**src/rtl/writeback_beats.sv**
```systemverilog
// -----------------------------------------------------------------------------
// writeback_beats
//
// Multi-beat result writer. Accepts one wide result (BEATS x DATA_W bits) per
// in_valid/in_ready handshake and emits it toward the result memory as BEATS
// consecutive DATA_W-bit beats at addresses base, base+stride, base+2*stride...
// (ADDR_W-bit wrap-around). A one-entry pending slot lets the next result be
// accepted while the current one is still being written, so back-to-back
// results stream with no idle cycle between them.
//
// Ports
//   CLK, RESETn          clock (rising edge), asynchronous active-low reset
//   in_valid/in_ready    result handshake; in_ready depends on registered
//                        state only (pending slot empty)
//   in_q                 result, beat k = in_q[k*DATA_W +: DATA_W]
//   in_base, in_stride   address of beat 0, address increment per beat
//   wr_en/wr_ready       beat handshake toward memory; a beat transfers on
//                        wr_en && wr_ready, otherwise wr_* hold stable
//   wr_addr, wr_data     beat address and data (registered)
//   busy                 a beat is being offered or a result is pending
//   done_pulse           one-cycle pulse after each result's final beat
//   done_count           number of completed results, wraps
// -----------------------------------------------------------------------------
module writeback_beats #(
    parameter int ADDR_W = 16,
    parameter int DATA_W = 128,
    parameter int BEATS  = 2,
    parameter int CNT_W  = 16
) (
    input  logic                    CLK,
    input  logic                    RESETn,
    input  logic                    in_valid,
    output logic                    in_ready,
    input  logic [BEATS*DATA_W-1:0] in_q,
    input  logic [ADDR_W-1:0]       in_base,
    input  logic [ADDR_W-1:0]       in_stride,
    output logic                    wr_en,
    input  logic                    wr_ready,
    output logic [ADDR_W-1:0]       wr_addr,
    output logic [DATA_W-1:0]       wr_data,
    output logic                    busy,
    output logic                    done_pulse,
    output logic [CNT_W-1:0]        done_count
);

    localparam int IDX_W = (BEATS > 1) ? $clog2(BEATS) : 1;
    localparam logic [IDX_W-1:0] LAST_IDX = IDX_W'(BEATS - 1);

    typedef enum logic {
        ST_IDLE  = 1'b0,
        ST_WRITE = 1'b1
    } state_t;

    state_t state_reg, state_next;

    // Active slot. The result is held as a shift register: the current beat
    // always sits in the low DATA_W bits, so wr_data is a plain register slice.
    logic [BEATS*DATA_W-1:0] act_beats_reg;
    logic [BEATS*DATA_W-1:0] act_beats_shifted;
    logic [ADDR_W-1:0]       act_stride_reg;
    logic [ADDR_W-1:0]       addr_reg;
    logic [IDX_W-1:0]        beat_idx_reg;

    // Pending slot
    logic                    pend_valid_reg;
    logic [BEATS*DATA_W-1:0] pend_q_reg;
    logic [ADDR_W-1:0]       pend_base_reg;
    logic [ADDR_W-1:0]       pend_stride_reg;

    logic                    done_pulse_reg;
    logic [CNT_W-1:0]        done_count_reg;

    // Control decode
    logic accept;
    logic xfer;
    logic last_beat;
    logic load_from_pend;
    logic load_from_in;
    logic push_pend;

    generate
        if (BEATS > 1) begin : g_shift
            assign act_beats_shifted = {{DATA_W{1'b0}}, act_beats_reg[BEATS*DATA_W-1:DATA_W]};
        end else begin : g_noshift
            assign act_beats_shifted = '0;
        end
    endgenerate

    always_comb begin
        accept         = in_valid && !pend_valid_reg;
        xfer           = (state_reg == ST_WRITE) && wr_ready;
        last_beat      = xfer && (beat_idx_reg == LAST_IDX);
        // A pending result always has priority when the active one finishes;
        // in that cycle in_ready is low so no input can compete with it.
        load_from_pend = last_beat && pend_valid_reg;
        // accept already implies the pending slot is empty.
        load_from_in   = accept && ((state_reg == ST_IDLE) || last_beat);
        push_pend      = accept && (state_reg == ST_WRITE) && !last_beat;
    end

    // ---------------- FSM: state register ----------------
    always_ff @(posedge CLK or negedge RESETn) begin
        if (!RESETn) begin
            state_reg <= ST_IDLE;
        end else begin
            state_reg <= state_next;
        end
    end

    // ---------------- FSM: next state ----------------
    always_comb begin
        state_next = state_reg;
        case (state_reg)
            ST_IDLE: begin
                if (accept) begin
                    state_next = ST_WRITE;
                end
            end
            ST_WRITE: begin
                if (last_beat && !load_from_pend && !load_from_in) begin
                    state_next = ST_IDLE;
                end
            end
            default: state_next = ST_IDLE;
        endcase
    end

    // ---------------- FSM: outputs ----------------
    always_comb begin
        wr_en    = (state_reg == ST_WRITE);
        busy     = (state_reg == ST_WRITE) || pend_valid_reg;
        in_ready = !pend_valid_reg;
    end

    // ---------------- Active slot datapath ----------------
    always_ff @(posedge CLK or negedge RESETn) begin
        if (!RESETn) begin
            act_beats_reg  <= '0;
            act_stride_reg <= '0;
            addr_reg       <= '0;
            beat_idx_reg   <= '0;
        end else if (load_from_pend) begin
            act_beats_reg  <= pend_q_reg;
            act_stride_reg <= pend_stride_reg;
            addr_reg       <= pend_base_reg;
            beat_idx_reg   <= '0;
        end else if (load_from_in) begin
            act_beats_reg  <= in_q;
            act_stride_reg <= in_stride;
            addr_reg       <= in_base;
            beat_idx_reg   <= '0;
        end else if (xfer && !last_beat) begin
            act_beats_reg  <= act_beats_shifted;
            addr_reg       <= addr_reg + act_stride_reg;
            beat_idx_reg   <= beat_idx_reg + IDX_W'(1);
        end
    end

    // ---------------- Pending slot ----------------
    always_ff @(posedge CLK or negedge RESETn) begin
        if (!RESETn) begin
            pend_valid_reg  <= 1'b0;
            pend_q_reg      <= '0;
            pend_base_reg   <= '0;
            pend_stride_reg <= '0;
        end else if (push_pend) begin
            pend_valid_reg  <= 1'b1;
            pend_q_reg      <= in_q;
            pend_base_reg   <= in_base;
            pend_stride_reg <= in_stride;
        end else if (load_from_pend) begin
            pend_valid_reg  <= 1'b0;
        end
    end

    // ---------------- Completion tracking ----------------
    always_ff @(posedge CLK or negedge RESETn) begin
        if (!RESETn) begin
            done_pulse_reg <= 1'b0;
            done_count_reg <= '0;
        end else begin
            done_pulse_reg <= last_beat;
            if (last_beat) begin
                done_count_reg <= done_count_reg + CNT_W'(1);
            end
        end
    end

    assign wr_addr    = addr_reg;
    assign wr_data    = act_beats_reg[DATA_W-1:0];
    assign done_pulse = done_pulse_reg;
    assign done_count = done_count_reg;

endmodule

```
**config.mk**
```make
export PLATFORM = ihp-sg13g2
export DESIGN_NAME = writeback_beats
export DESIGN_NICKNAME = d
export VERILOG_FILES = /design/src/rtl/writeback_beats.sv
export SDC_FILE = /design/constraint.sdc
export NUM_CORES = 1
export LEC_CHECK = 0
export BUFFER_PORTS_ARGS = -buffer_cell sg13g2_buf_2
export CAP_MARGIN = 0
export CORE_UTILIZATION = 55
export DETAILED_ROUTE_END_ITERATION = 8
export GPL_TIMING_DRIVEN = 0
export PLACE_DENSITY = 0.8
export SLEW_MARGIN = 20
export SYNTH_ARGS = -nofsm -noshare
export SYNTH_HDL_FRONTEND = slang
export SYNTH_SLANG_ARGS = --single-unit
```
**constraint.sdc**
```tcl
create_clock -name CLK -period 2.15 [get_ports CLK]
set_clock_uncertainty 0.15 [all_clocks]
set_input_delay 0.1075 -clock CLK [delete_from_list [all_inputs] [get_ports CLK]]
set_output_delay 0.1075 -clock CLK [all_outputs]
set_load 0.05 [all_outputs]
```
* Word level (Yosys, flattened, before mapping)
Index checks and enable logic that the tools add are counted.
Storage, ports and cells: register bits 596, output and inout port bits 164
Cells by class: add/sub/neg operators 3, muxes and demuxes 16, bitwise operators 1, reduce and logical (&&, ||, !) cells 19
Operator list (number):
- 256-bit 2-to-1 mux | 3
- 16-bit 2-to-1 mux | 5
- 16-bit by 1-bit adder with 16-bit output (second input constant) | 1
- 16-bit adder | 1
- 1-bit logical AND | 10
- 1-bit 2-to-1 mux | 7
- 1-bit zero test | 4
- 2-bit nonzero test | 2
- 3-bit nonzero test | 1
- 1-bit logical OR | 2
- 1-bit case mux with 2 select lines | 1
- 1-bit adder (second input constant) | 1
- 1-bit inverter | 1

* Logic depth before layout (Yosys ltp)
Gate-level depths: netlist of the first run.
depth after elaboration 8, depth in mapped cells 13

* Worst setup path after synthesis of the first run
Ideal clock, no wire load.
path type register to register, start point register addr_reg[1], in the netlist wr_addr[1], end point register addr_reg[12], in the netlist wr_addr[12], arrival time 1682 ps, required time 1870 ps, path slack 189 ps, stages on the path, launching flop included 14, clock period less this slack 1961 ps, cells stage by stage dfrbpq_1 buf_8 a22oi_1 nor2_2 a221oi_1 o21ai_1 buf_2 a21o_2 buf_8 nand3_1 a221oi_1 xnor2_1 o21ai_1 o21ai_1
Between the ends: longest elaborated chain between the ends 4
Ends and longest elaborated chain:
- start: declaration | line 61 | logic [ADDR_W-1:0] addr_reg;
- start signal: assignment | line 145 | addr_reg <= pend_base_reg;
- start signal: assignment | line 150 | addr_reg <= in_base;
- start signal: assignment | line 154 | addr_reg <= addr_reg + act_stride_reg;
- 16-bit adder | line 154
- 16-bit 2-to-1 mux | line 152 | end else if (xfer && !last_beat) begin
- 16-bit 2-to-1 mux | line 147 | end else if (load_from_in) begin
- 16-bit 2-to-1 mux | line 142 | end else if (load_from_pend) begin
Every way passes these cells. The select of a mux whose other input is x is not followed. A chain may end at the register's enable or synchronous reset.

* Worst setup path after layout of the first run
start point register state_reg, in the netlist wr_en, end point register done_count_reg[13], in the netlist done_count[13]
Between the ends: longest elaborated chain between the ends 2
Ends and longest elaborated chain:
- start: declaration | line 54 | state_t state_reg, state_next;
- start signal: assignment | line 106 | state_reg <= state_next;
- 1-bit logical AND | line 91 | xfer = (state_reg == ST_WRITE) && wr_ready;
- 1-bit logical AND | line 92 | last_beat = xfer && (beat_idx_reg == LAST_IDX);
- end signal: assignment | line 184 | done_count_reg <= done_count_reg + CNT_W'(1);
- end: declaration | line 71 | logic [CNT_W-1:0] done_count_reg;
Every way passes these cells.

==> results of run 1 <==
[synthesized netlist by cell type (5+ instances only)]
master    instances  area, sq um
a22oi_1         137         1490
buf_2            41          372
nor2_2            5         54.4
nor3_1            5         45.4
xnor2_1          33          479
mux2_1          291         5280
nand3_1         141         1280
a221oi_1          5         72.6
buf_8             6          142
nand2_1         447         3240
nor2_1           28          203
a21oi_1          42          381
nand2b_1          5         45.4
buf_1           288         2090
dfrbpq_1        596        29200
xor2_1           10          145
buf_4             5         72.6
inv_1           144          784
o21ai_1         439         3980
and2_1           21          191
[final timing paths]
| check | start | end | slack (ns) | cells after the start |
|---|---|---|---|---|
| worst max-delay path | wr_en$_DFF_PN0_ | done_count[13]$_DFFE_PN0P_ | 0.01 | 12 |
| worst min-delay path | act_beats_reg[116]$_DFFE_PN0P_ | act_beats_reg[116]$_DFFE_PN0P_ | 0.13 | 2 |
| worst max register to register | wr_en$_DFF_PN0_ | done_count[13]$_DFFE_PN0P_ | 0.01 | 12 |
| worst min register to register | act_beats_reg[116]$_DFFE_PN0P_ | act_beats_reg[116]$_DFFE_PN0P_ | 0.13 | 2 |
| max in group asynchronous | RESETn | act_beats_reg[13]$_DFFE_PN0P_ | 0.46 | 8 |
| min in group asynchronous | RESETn | pend_q_reg[205]$_DFFE_PN0P_ | 0.34 | 3 |
[layout by cell type, fill, tap and decap left out]
cell	netlist	routed
dfrbpq_1	596	596
buf_1	288	537
buf_2	41	527
nand2_1	447	445
o21ai_1	439	439
mux2_1	291	291
dlygate4sd3_1	0	291
inv_1	144	142
nand3_1	141	141
a22oi_1	137	137
buf_16	0	97
a21oi_1	42	42
xnor2_1	33	33
nor2_1	28	28
and2_1	21	21
buf_4	5	15
buf_8	6	10
xor2_1	10	10
nand2b_1	5	5
nor2_2	5	5
a221oi_1	5	5
nor3_1	5	5
a21o_1	4	4
or2_1	3	3
nand4_1	3	3
inv_2	0	2
nand2_2	0	2
nor2b_1	2	2
nand3b_1	2	2
a21o_2	1	1
nand2b_2	1	1
and3_1	1	1
nor4_1	1	1
inv_4	0	1
[logic make-up (layout without fill, tap and decap cells)]
logic type,count (synthesis),count (layout),share of synthesized area
compound gates,628,628,0.120
buf+inv,484,1622,0.0695
simple gates,665,665,0.105
xor+xnor,43,43,0.0125
flops,596,596,0.587
mux,291,291,0.106
[per-stage QoR]
stage / power, uW / setup TNS [ns] / cell area, sq um / hold slack, ns / util
floorplan: 14800 / 0 / 49800 / 0.0545 / -
global placement: 15400 / -2968.59 / 53900 / 0.119 / 0.601
detailed placement: 15200 / -107.87 / 55900 / 0.124 / 0.623
CTS: 25300 / 0 / 65200 / 0.126 / 0.727
global route: 25900 / -0.207 / 65400 / 0.0963 / 0.729
finish: 25500 / 0 / 65400 / 0.128 / 0.729
[final cells by class]
class | instances | area, sq um | share of cell area
Timing Repair Buffer | 1040 | 11200 | 0.171
Clock inverter | 1 | 10.9 | 0.000166
Buffer | 340 | 2720 | 0.0415
Inverter | 144 | 787 | 0.0120
Clock buffer | 97 | 4400 | 0.0673
Sequential cell | 596 | 29200 | 0.447
Multi-Input combinational cell | 1627 | 17100 | 0.262
[power groups by stage]
stage / Clock [uW] / Sequential, uW / Combinational (uW)
2_1_floorplan: 0 / 14800 / 2.02
3_3_place_gp: 0 / 15100 / 365
3_5_place_dp: 0 / 14800 / 438
4_1_cts: 9890 / 14700 / 787
5_1_grt: 10400 / 14700 / 852
6_report: 9990 / 14700 / 810
[per-layer routing]
layer	wire (microns)	track usage
Metal3	55500	0.223
Metal2	68600	0.387
Metal4	13700	0.0302
Metal5	204	0.0000610
[tightest hold or removal path, cell delays in order (launching register included)]
cell and delay [ns]:
dfrbpq_1 0.17, nand2_1 0.03, o21ai_1 0.04
[what timing repair did]
action,in CTS,in global routing
setup buffers,0,12
hold endpoints to repair,582,0
pin swaps,0,9
resized for setup,33,33
setup endpoints to repair,363,270
hold buffers,291,0
==> reports/results.txt, run 1 <==
Buf/Inv on CP -> 2
CORE AREA -> 0.0897 sq mm
grt ovf -> 0
status -> finished with violations
register bit total from synthesis -> 596
Post-synth top flop -> dfrbpq_1
NetSw -> 3800 uW
crit end category -> flip-flop
CP arrival -> 2.21 ns
final hold viol count -> 0
Placed Cells -> 3443
pwr/cell area -> 389 mW/mm^2
Largest delay share family, worst path -> simple AND/OR/NAND/NOR gates
Post-Route WL -> 138000 microns
slowest CP cell -> dfrbpq_1
largest net degree at the start of global routing -> 17
Worst path max stage delay -> 0.22 ns
Leakage -> 2.15 uW
WL/cell -> 35.9 microns
area grow syn2layout -> 31.4%
Hold Path Class -> reg -> reg
initial antenna violation count -> 0
Worst Tran Pin Value -> 0.387 ns
Seq pwr share -> 0.576
Port Buf Inserts -> 455
Die Wd -> 336 microns
post-route minimum period -> 2.14 ns
internal cell power -> 21700 uW
DRC viols -> 0
share of post-route cells with drive strength above 1 -> 0.172
critical path fanouts, max -> 8
max-slew violations -> 0
failing checks -> fanout limit
Worst slew margin -> 0.846
Cell Chain, Critical Path -> buf_8 > nand4_1 > nor2_2 > nand3_1 > nor2_2 > nand3_1 > nor2_2 > nand3_1 > nor2_2 > buf_1 > nand2_1 > xnor2_1
row count -> 79
H-tree levels -> 4
CTS tree -> done
Sink Count -> 596
Final Cycle Share -> 0.995
GP Congestion -> 0.571
Setup Crit Path Kind -> reg -> reg
DP Worst Slack -> -0.928 ns
post-synth net total -> 2999
starting density of the core -> 0.555
Syn Inst Count -> 2707
io pins -> 456
diode count -> 0
clock-pin slew on the worst setup and hold paths -> 0.02 ns
Synth Cell Area -> 0.0498 sq mm
DR pass1 iterations -> 5
Layout fillers -> 3446
GRT Util Overall -> 0.155
fin worst setup slack -> 0.0116 ns
initial DRC count -> 2528
Finished Layout Cells -> 3845
syn avg cell area -> 18.4 sq um
post-detailed-route count of antenna-violating nets -> 0
Die Area -> 0.113 sq mm
vias per inst -> 6.70
max_cap viols -> 0
Setup crit start kind -> flip-flop
Seq/Total Area, Yosys -> 0.587
die height -> 336 microns
Highest Clock Rate -> 468 MHz
Yosys warning total -> 1
vias in the first global route -> 25546
DR vias -> 25744
clock network power share -> 0.392
Setup-failing EPs final -> 0
synth unique cells -> 29
Well-Tap Cells -> 0
Layout Nets -> 4133
Max Root-Sink Buffers -> 3
Clock Latency Late Sink -> 0.34 ns
hpwl dp -> 96700 microns
total CTS buffers -> 92
first-pass GRT wire length -> 201000 microns
VDD IR-drop max -> 12.7 mV
clock root cell -> buf_16
worst endpoint required time -> 2.22 ns
CP dominant cell by count -> nor2_2
pins over their fanout limit -> 1
Comb power frac -> 0.032
Switching Share -> 0.149
No activity file was read; power rests on OpenSTA's default activity.
==> run 2: changes to the inputs <==
--- a/config.mk
+++ b/config.mk
@@ -5,6 +5,7 @@
 export SDC_FILE = /design/constraint.sdc
 export NUM_CORES = 1
 export LEC_CHECK = 0
+export ABC_AREA = 1
 export BUFFER_PORTS_ARGS = -buffer_cell sg13g2_buf_2
 export CAP_MARGIN = 0
 export CORE_UTILIZATION = 55
==> run 2 against run 1 <==
The run still ends with fanout limit unresolved. Flip-flop and latch count did not move. Total power hardly changed. Hold slack lost 0.0027 ns. Core utilization grew 0.78 points. Count of clock-buffer cells in the layout stayed put. Combinational power up 5.3%. Area after synthesis grew 0.34%. First-iteration DRC count is 5.9% lower. Cell count up 7.6%. Final area is 1.2% higher. Sequential power about the same. Wire length up 8.2%. Critical path type unchanged. Largest cell class unchanged. Largest power group unchanged.
==> reports/results.txt, run 2 <==
Setup-failing EPs final -> 0 (unchanged)
wire length on Metal2 -> 72600 microns (+5.9%)
total CTS buffers -> 92 (unchanged)
first-pass GRT wire length -> 215000 microns (+7.2%)
share of post-route cells with drive strength above 1 -> 0.177 (+0.00523)
clock-pin slew on the worst setup and hold paths -> 0.03 ns (about the same)
top cell type's share of synthesized area -> 0.585 (-0.00192)
io pins -> 456 (unchanged)
starting density of the core -> 0.556 (+0.000993)
crit end category -> flip-flop
Worst path max stage delay -> 0.22 ns (about the same)
Post-synth top cells -> dfrbpq_1, nand2_1, inv_1
Hold Slack -> 0.125 ns (-0.00273 ns)
Final Cycle Share -> 0.975 (-0.0197)
Post-synth top flop -> dfrbpq_1
Die Wd -> 336 microns (+0.15%)
Synth area leader -> dfrbpq_1
Worst Tran Pin Value -> 0.357 ns (-0.0296 ns)
post-synth net total -> 3282 (+9.4%)
most common cell after layout, fill and taps aside -> dfrbpq_1
routed wl Metal3 -> 61800 microns (+11%)
Clock Latency Late Sink -> 0.34 ns (about the same)
worst endpoint required time -> 2.21 ns (about the same)
Hold Path Class -> reg -> reg
Max Root-Sink Buffers -> 3 (unchanged)
DR vias -> 27609 (+7.2%)
Highest Clock Rate -> 477 MHz (+2.0%)
diode count -> 0 (unchanged)
GRT Util Overall -> 0.168 (+0.0126)
placement-stage cell area -> 0.0562 sq mm (+0.50%)
status -> finished with violations
WL/cell -> 36.1 microns (+0.56%)
Fin Setup TNS -> 0 ns (unchanged)
die height -> 336 microns (+0.15%)
most frequent cells in the layout -> dfrbpq_1, nand2_1, buf_2
CP arrival -> 2.15 ns (-0.06 ns)
Largest delay share family, worst path -> buffers and inverters
DRC viols -> 0 (unchanged)
CTS tree -> done
Seq/Total Area, Yosys -> 0.585 (-0.00192)
largest net degree at the start of global routing -> 17 (unchanged)
post-route cell area -> 0.0662 sq mm (+1.2%)
H-tree levels -> 4 (unchanged)
GP Congestion -> 0.572 (about the same)
Post-Route WL -> 149000 microns (+8.2%)
pins over their fanout limit -> 1 (unchanged)
max-slew violations -> 0 (unchanged)
final hold viol count -> 0 (unchanged)
Syn Inst Count -> 2990 (+10%)
Port Buf Inserts -> 455 (unchanged)
syn avg cell area -> 16.7 sq um (-9.2%)
vias in the first global route -> 26809 (+4.9%)
grt ovf -> 0 (unchanged)
Layout Nets -> 4426 (+7.1%)
fin util -> 0.736 (+0.00776)
Setup Crit Path Kind -> reg -> reg
post-detailed-route count of antenna-violating nets -> 0 (unchanged)
VDD IR-drop max -> 9.73 mV (-23%)
hpwl dp -> 103000 microns (+6.4%)
Yosys warning total -> 1 (unchanged)
DR WL Metal4 -> 14400 microns (+5.4%)
row count -> 79 (unchanged)
CP dominant cell by count -> buf_4
initial DRC count -> 2380 (-5.9%)
pwr/cell area -> 385 mW/mm^2 (-1.1%)
area grow syn2layout -> 32.6%
Leakage -> 2.11 uW (-1.6%)
max_cap viols -> 0 (unchanged)
Buf/Inv on CP -> 7 (+5)
initial antenna violation count -> 2 (+2)
Sink Count -> 596 (unchanged)
CORE AREA -> 0.0899 sq mm (+0.16%)
Worst slew margin -> 0.858 (+0.0118)
register bit total from synthesis -> 596 (unchanged)
critical path fanouts, max -> 8 (unchanged)
Cell Chain, Critical Path -> nand3_1 > buf_4 > inv_2 > nor2_2 > nand2b_1 > buf_1 > buf_2 > buf_4 > buf_1 > buf_4 > mux2_1
synth top area cells -> dfrbpq_1, nand2_1, a22oi_1
Well-Tap Cells -> 0 (unchanged)
clock root cell -> buf_16
Die Area -> 0.113 sq mm (+0.30%)
Setup crit start kind -> flip-flop
most frequent cell after synthesis -> dfrbpq_1
synth unique cells -> 26 (-10%)
post-route minimum period -> 2.10 ns (-0.0423 ns)
slowest CP cell -> buf_4
failing checks -> fanout limit
DR pass1 iterations -> 5 (unchanged)
Synth Cell Area -> 0.0499 sq mm (+0.34%)
vias per inst -> 6.67 (-0.35%)
-- run 2: repair_timing --
item,in CTS,in global routing
gates resized for setup,104,85
endpoints found under the hold margin,581,0
gates cloned,0,0
hold buffers,290,0
setup endpoints to repair,474,403
pin swaps,0,9
setup buffers,1,5
-- run 2: metal layers --
metal | vias up | GRT usage | part of all wire
Metal5 | - | 0.000701 | 0.0028
Metal4 | 34 | 0.0225 | 0.097
Metal3 | 1712 | 0.247 | 0.41
Metal2 | 13283 | 0.419 | 0.49
Metal1 | 12580 | - | -
-- run 2: stage by stage --
step                setup WS, ns  std cells  total power [uW]
detailed placement         -1.19       3741             15200
finish                    0.0539       4138             25500
CTS                     0.000555       4130             25300
floorplan                  0.217       2990             14800
global placement           -5.69       3445             15500
global route             -0.0339       4138             25900
-- run 2: final timing paths --
| path | startpoint | depth (start not counted) | end | slack, ns |
|---|---|---|---|---|
| min reg2reg | done_count[15]$_DFFE_PN0P_ | 1 | done_count[15]$_DFFE_PN0P_ | 0.13 |
| max | wr_en$_DFF_PN0_ | 11 | pend_q_reg[128]$_DFFE_PN0P_ | 0.05 |
| max in group asynchronous | RESETn | 7 | pend_q_reg[48]$_DFFE_PN0P_ | 0.64 |
| min in group asynchronous | RESETn | 3 | pend_q_reg[96]$_DFFE_PN0P_ | 0.31 |
| max reg2reg | wr_en$_DFF_PN0_ | 11 | pend_q_reg[128]$_DFFE_PN0P_ | 0.05 |
| min | done_count[15]$_DFFE_PN0P_ | 1 | done_count[15]$_DFFE_PN0P_ | 0.13 |
-- run 2: area by class of cell --
cell class | count | area [sq um]
fillers | 3431 | 23700
repair buffers | 1051 | 11700
clock inverters | 1 | 10.9
multi-input cells | 1742 | 16400
inverters | 325 | 1780
clock buffers | 97 | 4400
plain buffers | 326 | 2680
flip-flops and latches | 596 | 29200
-- run 2: logic make-up after synthesis --
family                 after synthesis  share of synthesized area
AND/OR/NAND/NOR                    818                      0.122
AO/OA/AOI/OAI                      760                      0.148
buffers and inverters              652                     0.0867
flip-flops                         596                      0.585
multiplexers                       138                     0.0502
XOR/XNOR                            26                    0.00756
-- run 2: power breakdown --
group          switching (uW)  total, uW  internal (uW)
Clock                    3440      10000           6560
Sequential                  0      14600          14600
Combinational             394        853            458
